[src/rtl/inst_fetch.sv]
// -----------------------------------------------------------------------------
// inst_fetch
//
// Instruction-fetch stage in front of a multi-cycle instruction ROM. Owns the
// program counter, issues one ROM read at a time, holds the request steady
// while the ROM stalls, and parks the returned word in a one-entry IF/ID
// register handed to decode through a valid/ready handshake. A redirect
// reloads the PC and drops whatever fetch or held instruction is in flight.
//
// Parameters
//   RESET_PC      byte PC loaded on reset (bits [1:0] ignored)
//   TIMEOUT       FETCH cycles allowed before the fetch is abandoned and retried
//
// Ports
//   clk           clock, all state on the rising edge
//   rst           asynchronous reset, active low
//   redirect      load redirect_pc and kill in-flight/held instruction
//   redirect_pc   new byte PC (bits [1:0] forced to 0)
//   id_ready      decode accepts if_inst this cycle
//   mem_cs        ROM chip-select
//   mem_addr      ROM word address, {2'b00, pc[31:2]}
//   mem_dout      ROM read data
//   mem_stall     ROM busy; read completes when mem_cs & ~mem_stall
//   if_valid      if_pc/if_inst hold a valid instruction
//   if_pc         byte PC of if_inst
//   if_inst       fetched instruction
//   fetch_timeout one-cycle pulse when a fetch is abandoned by timeout
// -----------------------------------------------------------------------------
module inst_fetch #(
    parameter logic [31:0] RESET_PC = 32'h0000_0000,
    parameter int unsigned TIMEOUT  = 64
) (
    input  logic        clk,
    input  logic        rst,
    input  logic        redirect,
    input  logic [31:0] redirect_pc,
    input  logic        id_ready,
    output logic        mem_cs,
    output logic [31:0] mem_addr,
    input  logic [31:0] mem_dout,
    input  logic        mem_stall,
    output logic        if_valid,
    output logic [31:0] if_pc,
    output logic [31:0] if_inst,
    output logic        fetch_timeout
);

    typedef enum logic [1:0] {
        IDLE  = 2'd0,
        FETCH = 2'd1,
        WAIT  = 2'd2
    } state_t;

    localparam logic [31:0] PC_INIT  = RESET_PC & ~32'd3;
    localparam logic [7:0]  CNT_LAST = 8'(TIMEOUT - 1);

    state_t      state, state_nx;
    logic [31:0] pc, pc_nx;
    logic [7:0]  cnt, cnt_nx;
    logic        valid_nx;
    logic [31:0] if_pc_nx;
    logic [31:0] if_inst_nx;
    logic        timeout_nx;

    // Chip-select is decoded straight from the state so that an asynchronous
    // reset drops it immediately, abandoning any fetch in progress.
    assign mem_cs   = (state == FETCH);
    assign mem_addr = {2'b00, pc[31:2]};

    always_ff @(posedge clk or negedge rst) begin
        if (!rst) begin
            state         <= IDLE;
            pc            <= PC_INIT;
            cnt           <= 8'd0;
            if_valid      <= 1'b0;
            if_pc         <= 32'd0;
            if_inst       <= 32'd0;
            fetch_timeout <= 1'b0;
        end else begin
            state         <= state_nx;
            pc            <= pc_nx;
            cnt           <= cnt_nx;
            if_valid      <= valid_nx;
            if_pc         <= if_pc_nx;
            if_inst       <= if_inst_nx;
            fetch_timeout <= timeout_nx;
        end
    end

    always_comb begin
        state_nx   = state;
        pc_nx      = pc;
        cnt_nx     = cnt;
        valid_nx   = if_valid;
        if_pc_nx   = if_pc;
        if_inst_nx = if_inst;
        timeout_nx = 1'b0;

        case (state)
            // One cycle with chip-select low so the ROM restarts its delay.
            IDLE: begin
                cnt_nx   = 8'd0;
                state_nx = FETCH;
            end

            FETCH: begin
                if (!mem_stall) begin
                    if_inst_nx = mem_dout;
                    if_pc_nx   = pc;
                    valid_nx   = 1'b1;
                    pc_nx      = pc + 32'd4;
                    state_nx   = WAIT;
                end else if (cnt == CNT_LAST) begin
                    // Give up on this attempt; pc is kept so the same word
                    // is requested again after the IDLE cycle.
                    timeout_nx = 1'b1;
                    cnt_nx     = 8'd0;
                    state_nx   = IDLE;
                end else begin
                    cnt_nx = cnt + 8'd1;
                end
            end

            WAIT: begin
                if (if_valid && id_ready) begin
                    valid_nx = 1'b0;
                    cnt_nx   = 8'd0;
                    state_nx = FETCH;
                end
            end

            default: begin
                state_nx = IDLE;
            end
        endcase

        // Redirect overrides any completion or consumption in the same cycle.
        if (redirect) begin
            pc_nx      = redirect_pc & ~32'd3;
            valid_nx   = 1'b0;
            cnt_nx     = 8'd0;
            timeout_nx = 1'b0;
            state_nx   = IDLE;
        end
    end

endmodule

[config.mk]
export PLATFORM = asap7
export DESIGN_NAME = inst_fetch
export DESIGN_NICKNAME = d
export VERILOG_FILES = /design/src/rtl/inst_fetch.sv
export SDC_FILE = /design/constraint.sdc
export NUM_CORES = 1
export LEC_CHECK = 0
export BUFFER_PORTS_ARGS = -buffer_cell BUFx2_ASAP7_75t_R
export CAP_MARGIN = 0
export CORE_UTILIZATION = 50
export CORNER = TC
export CTS_CLUSTER_DIAMETER = 5
export DETAILED_ROUTE_END_ITERATION = 10
export GPL_ROUTABILITY_DRIVEN = 0
export PLACE_DENSITY = 0.8
export SLEW_MARGIN = 10
export SYNTH_ARGS = -nofsm -noshare
export SYNTH_HDL_FRONTEND = slang
export SYNTH_SLANG_ARGS = --single-unit
[constraint.sdc]
# times in ps, capacitances in fF
create_clock -name clk -period 670 [get_ports clk]
set_input_delay 67 -clock clk [delete_from_list [all_inputs] [get_ports clk]]
set_output_delay 67 -clock clk [all_outputs]
set_load 2 [all_outputs]
Word-level counts from Yosys, hierarchy flattened
Cells that the tools add are included.

word-level totals
  bits in registers = 108
  input port bits = 69
  output and inout port bits = 99

cells by class
  add/subtract/negate cells = 2
  equal/unequal tests = 8
  multiplexer cells = 21
  bitwise gates (word level) = 1
  reduce and logical (&&, ||, !) cells = 10

operators with widths
  cell                     count
  $mux W32                 3
  $add A32 B3 Y32 const B  1
  $mux W8                  4
  $pmux W8 S3              1
  $add A8 B1 Y8 const B    1
  $eq A8 B6 Y1 const B     1
  $mux W2                  4
  $mux W1                  7
  $ne A3 B3 Y1 const B     2
  $pmux W2 S3              1
  $reduce_and A2 Y1        3
  $reduce_and A3 Y1        2
  $ne A4 B3 Y1 const B     1
  $reduce_bool A4 Y1       1
  $ne A3 B2 Y1 const B     1
  $reduce_bool A3 Y1       1
  $eq A2 B1 Y1 const B     1
  $eq A2 B2 Y1 const B     1
  $logic_not A2 Y1         1
  $ne A2 B2 Y1 const B     1
  $pmux W1 S2              1
  $reduce_bool A2 Y1       1
  $logic_and A1 B1 Y1      1
  $not A1 Y1               1

Depth between registers and ports, before layout
Gate-level depths: netlist of run 1.

  depth after elaboration = 5
  mapped depth = 7
  mapped depth without buffers = 5

Worst setup path after synthesis of run 1
OpenSTA, ideal clock, no wires.

  path type = register to register
  start = register pc[11]
  end = register pc[23]
  setup time = 18.8 ps
  arrival time = 281.6 ps
  setup slack = 369.6 ps
  cell stages (with the launch flop) = 7
  period minus slack after synthesis = 300.4 ps
  cells stage by stage = DFFASRHQNx1 -> OR4x1 -> OR4x1 -> BUFx6f -> OR5x1 -> AOI211x1 -> AO21x2

between the ends
  longest elaborated chain between the ends = 4

ends and longest elaborated chain
  item                    RTL line  text
  start, declared         58        logic [31:0] pc, pc_nx;
  start signal, assigned  81        pc <= pc_nx;
  $add A32 B3 Y32         111       pc_nx = pc + 32'd4;
  $mux W32                107       if (!mem_stall) begin
  $mux W32                99        case (state)
  $mux W32                138       if (redirect) begin

Every way passes these cells. The select of a mux whose other input is x is not followed.
A chain may end at the register's enable or synchronous reset.

Final worst setup path of run 1
  start = register state[0]
  end = register if_inst[24]

between the ends
  longest elaborated chain between the ends = 2

ends and longest elaborated chain
  item                         RTL line  text
  start, declared              57        state_t state, state_nx;
  start signal, assigned       80        state <= state_nx;
  $eq A2 B1 Y1                 99
  $reduce_and A2 Y1 (no line)  --
  end signal, assigned         85        if_inst <= if_inst_nx;
  end, declared                44        output logic [31:0] if_inst,

Every way passes these cells.

==> results.ini, run 1 <==
[grt]
grt_usage_pct=9.61
grt_first_pass_wirelength_um=2580
grt_max_degree=71
grt_overflow_total=0
grt_pass1_vias=5295

[placed_design]
placed_cell_area_um2=93.6
hpwl_um=1220
port_buffers=161

[drt]
drtAntennaViolNets=0
drcViolationCount=0
drtIter0Drc=139
firstDrtPassIters=4
wl_per_cell_um=1.83
vias=5753
avgViaCountPerCell=6.48
wl_m2_um=586
wl_m4_um=201
m3_length_um=778
wl_um=1630

[finish]
register_area_um2=39.4
fin_util_pct=63.8
antenna_cells=0
layout-drive-gt1-share_pct=38.0
fin_area_um2=95.4
multi_input_comb_area_um2=30.0
nNetsFinal=862
nFillCells=794
area_growth_pct=24.7

[clock_tree]
cts.htree.levels=3
clkLatencyLatePin_ps=67
clk_pin_slew_ps=28
cts_tree=built
hold_buffers=0
cts_buffers=9
cts_resized=0
cts_setup_buffers=0
cts_root_buf=BUFx4
clk_path_buf_depth=2
cts.sinks=104

[power]
p_per_area_mw_per_mm2=5810
p_leak_uw=0.0621
vdd_drop_max_mv=1.39

[flow_run]
cap_violations=0

[timing]
clock.fmax_mhz=2690
clock_skew_ps=5.44
period_share_pct=55.4
tightest_slew_ps=258
setup_viol=0
fin_setup_tns_ps=0
drv_slew=0
fin_crit_ps=371
slew_headroom_pct=19.5
hold_violations=0
rsz0062_at_grt=false

[logic_synthesis]
synthesis.area_um2=76.5
seq_area_frac_synth_pct=51.5
yosys_warnings=1
syn_inst=542
yosysUniqueCellTypes=30
synth.ff_latch_count=104
avgSynthCellArea_um2=0.141

[floorplanning]
chipWidth_um=14.4
rows=45
coreArea_um2=150
ios=168
start_util_pct=51.2
die_area_um2=207
die_y_um=14.4

[worst_setup_path]
worstPathArrival_ps=420
cpMaxStageDelayCell=AND3x1
critPathBufInv=2
cpLargestDelayFamily=simple AND/OR/NAND/NOR gates
path_max_fanout=40
cp.depth=5
critPathKind=reg -> reg
critPathRequiredTime_ps=719
rr_worst_depth=5
critPathLaunchType=register
critPathMaxStageDelay_ps=110
end_kind=register
path_cells=INVx1, AND3x1, BUFx6f, AND2x2, AO21x1

[min_path]
holdPathStages=2
hold_class=in -> reg

[outcome]
status=completed

-- final timing paths --
path	slack, ps	startpoint	to
min	16	redirect_pc[3]	pc[3]$_DFFE_PN0P_
max	299	state[0]$_DFFE_PN0P_	if_inst[24]$_DFFE_PN0P_
max in group asynchronous	486	rst	if_inst[18]$_DFFE_PN0P_
min reg2reg	58	cnt[4]$_DFFE_PN0P_	cnt[4]$_DFFE_PN0P_
max reg2reg	299	state[0]$_DFFE_PN0P_	if_inst[24]$_DFFE_PN0P_
min in group asynchronous	19	rst	if_inst[24]$_DFFE_PN0P_
-- synthesized netlist by cell type, drive strengths merged --
master       n  area, um2
OA211        1      0.117
AND2        54       4.72
OR5         12       1.40
NOR2         8      0.700
TIEHI        1     0.0437
AOI21        3      0.350
OR3         20       1.75
OR2          6      0.525
AOI211       2      0.350
AO33         1      0.146
AO21        66       5.79
TIELO        1     0.0437
DFFASRHQN  104       39.4
AO22         4      0.554
AO31         2      0.467
BUF         32       2.49
NOR3         1      0.160
OA21        38       3.88
OAI21        9       1.05
OR4         12       1.22
AND3         6      0.525
XNOR2       16       2.57
NAND2       36       3.15
INV        104       4.55
NAND3        1      0.160
AOI221       2      0.408
-- where the power goes --
group | internal [uW] | switching, uW | total, uW
clock network | 46.8 | 56.8 | 104
logic | 99.8 | 108 | 208
registers | 220 | 22.6 | 243
-- metal layers --
| metal | track usage (%) | vias up | part of all wire [%] |
|---|---|---|---|
| M1 | - | 2117 | - |
| M2 | 21.9 | 3134 | 36 |
| M3 | 18.7 | 425 | 48 |
| M4 | 3.43 | 77 | 12 |
| M5 | 3.29 | 0 | 3.6 |
| M6 | 0 | 0 | 0 |
| M7 | 0 | - | 0 |
-- logic make-up after synthesis --
family	synth area share, %
flops	51.5
other cells	0.114
xor+xnor	3.35
buf+inv	9.20
simple gates	18.7
compound gates	17.1
-- cell type report --
type,instances,area share [%]
Multi-Input combinational cell,300,31.4
Clock inverter,1,0.0917
Clock buffer,15,1.80
Inverter,104,4.77
Tap cell,90,2.75
Sequential cell,104,41.3
Timing Repair Buffer,166,12.9
Tie cell,108,4.95
-- state kept, by name (all words and copies together), names as in the netlist --
name,flops
pc,30
fetch_timeout,1
cnt,8
if_valid,1
state,2
if_pc,30
if_inst,32
-- cell usage in the layout (no fill, tap or decap), drive strengths merged, types with 6 or more instances in the layout --
master     instances
TIEHI            104
OR5               12
OR3               20
AND2              54
OR4               12
NOR2               8
XNOR2             16
OA21              38
DFFASRHQN        104
INV              105
AND3               6
NAND2             36
AO21              66
BUF              181
OR2                6
OAI21              9
-- stage by stage --
step	total power (uW)	std cells	setup slack [ps]	hold slack [ps]
after global placement	453	872	313	58.5
after floorplan	383	648	370	45.8
after detailed placement	456	872	307	59.0
final	555	888	299	16.0
after CTS	558	888	303	13.5
after global routing	574	888	282	9.90
Note: power is estimated with default switching activity, not from simulation.
==> inputs of run 2 (changes only) <==
- CORE_UTILIZATION: 50 -> 48
- PLACE_DENSITY: 0.8 -> 0.81
- clock period: 670 -> 337 ps (I/O delays scaled with it)
==> run 2 against run 1 <==
  * Final area up 7.6%
  * Fmax up 16%
  * Sequential share of layout area down 2.9 points
  * Setup slack worse by 280 ps
  * Worst hold slack worse by 9.7 ps
  * Critical path type unchanged
  * Critical path depth unchanged
  * Register-to-register slack worse by 280 ps
  * Global-route usage up 0.70 points
  * Via count up 7.1%
  * Total power up 100%
  * Die area up 3.6%
==> results.ini, run 2 (same netlist as run 1, synthesis figures left out) <==
[worst_setup_path]
r2r-end=pc[24]$_DFFE_PN0P_  ; was if_inst[24]$_DFFE_PN0P_
r2r-start=pc[11]$_DFFE_PN0P_  ; was state[0]$_DFFE_PN0P_
path_max_fanout=14  ; was 40
critPathKind=reg -> reg  ; unchanged
critPathRequiredTime_ps=399  ; was 719 ps
worstPathArrival_ps=382  ; was 420 ps
critPathLaunchType=register  ; unchanged
end_kind=register  ; unchanged
worst-r2r-setup-slack_ps=17  ; was 299 ps
rr_worst_depth=5  ; unchanged

[finish]
nNetsFinal=958  ; was 862
multi_input_comb_area_um2=30.0  ; unchanged
reg.largest.list=if_inst x32, if_pc x30, pc x30  ; unchanged
area_growth_pct=34.2  ; was 24.7%
layout-drive-gt1-share_pct=44.6  ; was 38.0%
nFillCells=780  ; was 794
final_common_cell=BUFx2  ; unchanged
register_area_um2=39.4  ; unchanged
fin_area_um2=103  ; was 95.4 um2
regMostFlops=if_inst  ; unchanged
final_cell_mix=238 x BUFx2, 104 x INVx1, 104 x DFFASRHQNx1, 104 x TIEHIx1, 65 x AO21x1  ; was 163 x BUFx2, 104 x INVx1, 104 x DFFASRHQNx1, 104 x TIEHIx1, 65 x AO21x1
antenna_cells=0  ; unchanged
largest_reg_flops=32  ; unchanged

[min_path]
holdPathStages=4  ; was 2
hold_start=id_ready  ; was redirect_pc[3]
hold_class=in -> reg  ; unchanged
holdPathEnd=if_valid$_DFFE_PN0P_  ; was pc[3]$_DFFE_PN0P_

[clock_tree]
cts.sinks=104  ; unchanged
clkLatencyLatePin_ps=68  ; was 67 ps
cts_tree=built  ; unchanged
clk_pin_slew_ps=30  ; was 28 ps
cts_buffers=9  ; unchanged
clk_path_buf_depth=2  ; unchanged
cts.htree.levels=3  ; unchanged
cts_resized=0  ; unchanged
cts_root_buf=BUFx4  ; unchanged

[drt]
wl_um=1820  ; was 1630 um
drtIter0Drc=149  ; was 139
drcViolationCount=0  ; unchanged
wl_per_cell_um=1.85  ; was 1.83 um
vias=6161  ; was 5,753
drtAntennaViolNets=0  ; unchanged
firstDrtPassIters=4  ; unchanged
avgViaCountPerCell=6.25  ; was 6.48

[timing]
fin_setup_tns_ps=0  ; unchanged
hold_violations=0  ; unchanged
fin_crit_ps=320  ; was 371 ps
clock_skew_ps=4.96  ; was 5.44 ps
setup_viol=0  ; unchanged
tightest_slew_ps=155  ; was 258 ps
rsz0062_at_grt=false  ; unchanged
slew_headroom_pct=51.5  ; was 19.5%
period_share_pct=94.9  ; was 55.4%
worst_slack_ps=17.1  ; was 299 ps
drv_slew=0  ; unchanged
clock.fmax_mhz=3130  ; was 2690 MHz

[power]
netSwitchingFraction_pct=35.0  ; was 33.8%
clkPwrFrac_pct=17.1  ; was 18.7%
p_seq_share_pct=42.5  ; was 43.8%
vdd_drop_max_mv=3.00  ; was 1.39 mV
p_int_uw=728  ; was 367 uW
p_sw_uw=391  ; was 188 uW
combPwrFrac_pct=40.4  ; was 37.5%
p_leak_uw=0.0695  ; was 0.0621 uW
p_per_area_mw_per_mm2=10900  ; was 5810 mW/mm2
p_total_uw=1120  ; was 555 uW

[placed_design]
placed_cell_area_um2=95.5  ; was 93.6 um2
port_buffers=161  ; unchanged
hpwl_um=1300  ; was 1220 um
place_ws_ps=25.5  ; was 307 ps

[grt]
grt_usage_pct=10.3  ; was 9.61%
grt_overflow_total=0  ; unchanged
grt_max_degree=46  ; was 71
grt_first_pass_wirelength_um=2830  ; was 2580 um
grt_pass1_vias=5791  ; was 5,295

[floorplanning]
coreArea_um2=156  ; was 150 um2
start_util_pct=49.0  ; was 51.2%
rows=46  ; was 45
die_area_um2=214  ; was 207 um2
ios=168  ; unchanged
chipWidth_um=14.6  ; was 14.4 um
die_y_um=14.6  ; was 14.4 um

[outcome]
status=completed  ; unchanged

[flow_run]
cap_violations=0  ; unchanged

run 2: cell types whose count changed in the layout (fill, tap and decap cells not counted):
| cell | delta |
|---|---|
| BUFx8 | -1 |
| INVx3 | +2 |
| BUFx3 | +18 |
| BUFx6f | +2 |
| BUFx2 | +75 |
| INVx5 | +1 |
| BUFx10 | -1 |
run 2: final cells by class:
cell class | instances | area share [%]
flip-flops and latches | 104 | 38.4
tie cells | 108 | 4.60
multi-input cells | 300 | 29.2
well taps | 92 | 2.61
repair buffers | 262 | 19.2
clock buffers | 12 | 1.24
clock inverters | 4 | 0.327
inverters | 104 | 4.43
run 2: what timing repair did:
item	4_1_cts	5_1_grt
setup buffers	0	0
endpoints found under the hold margin	106	6
hold buffers	70	6
run 2: through the flow:
stage / cells / hold WS (ps) / util, %
4_1_cts: 980 / 0.146 / 65.4
3_5_place_dp: 894 / 58.1 / 61.1
5_1_grt: 986 / 1.97 / 65.7
2_1_floorplan: 648 / 12.5 / -
3_3_place_gp: 894 / 57.2 / 61.1
6_report: 986 / 6.38 / 65.7
run 2: power groups by stage:
stage,Clock (uW),Combinational [uW],Sequential [uW]
3_5_place_dp,0,432,486
5_1_grt,206,473,480
6_report,191,452,476
2_1_floorplan,0,278,484
4_1_cts,194,449,476
3_3_place_gp,0,427,484
run 2: metal layers:
| metal | share of wire (%) | up-vias | routed length [um] | GRT usage (%) |
|---|---|---|---|---|
| M1 | - | 2309 | - | - |
| M2 | 33 | 3289 | 603 | 22.5 |
| M3 | 50 | 482 | 915 | 21.5 |
| M4 | 13 | 81 | 232 | 3.15 |
| M5 | 4.0 | 0 | 72 | 3.36 |
| M6 | 0 | 0 | 0 | 0 |
| M7 | 0 | - | 0 | 0 |
run 2: worst max-delay path by stage:
| stage | start | endpoint | slack (ps) |
|---|---|---|---|
| floorplan | pc[11]$_DFFE_PN0P_ | pc[23]$_DFFE_PN0P_ | 37 |
| global placement | pc[11]$_DFFE_PN0P_ | pc[24]$_DFFE_PN0P_ | 28 |
| detailed placement | pc[14]$_DFFE_PN0P_ | pc[24]$_DFFE_PN0P_ | 26 |
| CTS | pc[14]$_DFFE_PN0P_ | pc[24]$_DFFE_PN0P_ | 20 |
| global route | pc[2]$_DFFE_PN0P_ | pc[24]$_DFFE_PN0P_ | 11 |
| finish | pc[11]$_DFFE_PN0P_ | pc[24]$_DFFE_PN0P_ | 17 |
run 2: worst max-delay path, cell delays in order (launching register included):
cell         delay [ps]
DFFASRHQNx1          65
OR4x1                44
OR4x1                78
OR5x1                63
OA211x2              39
AO21x1               23
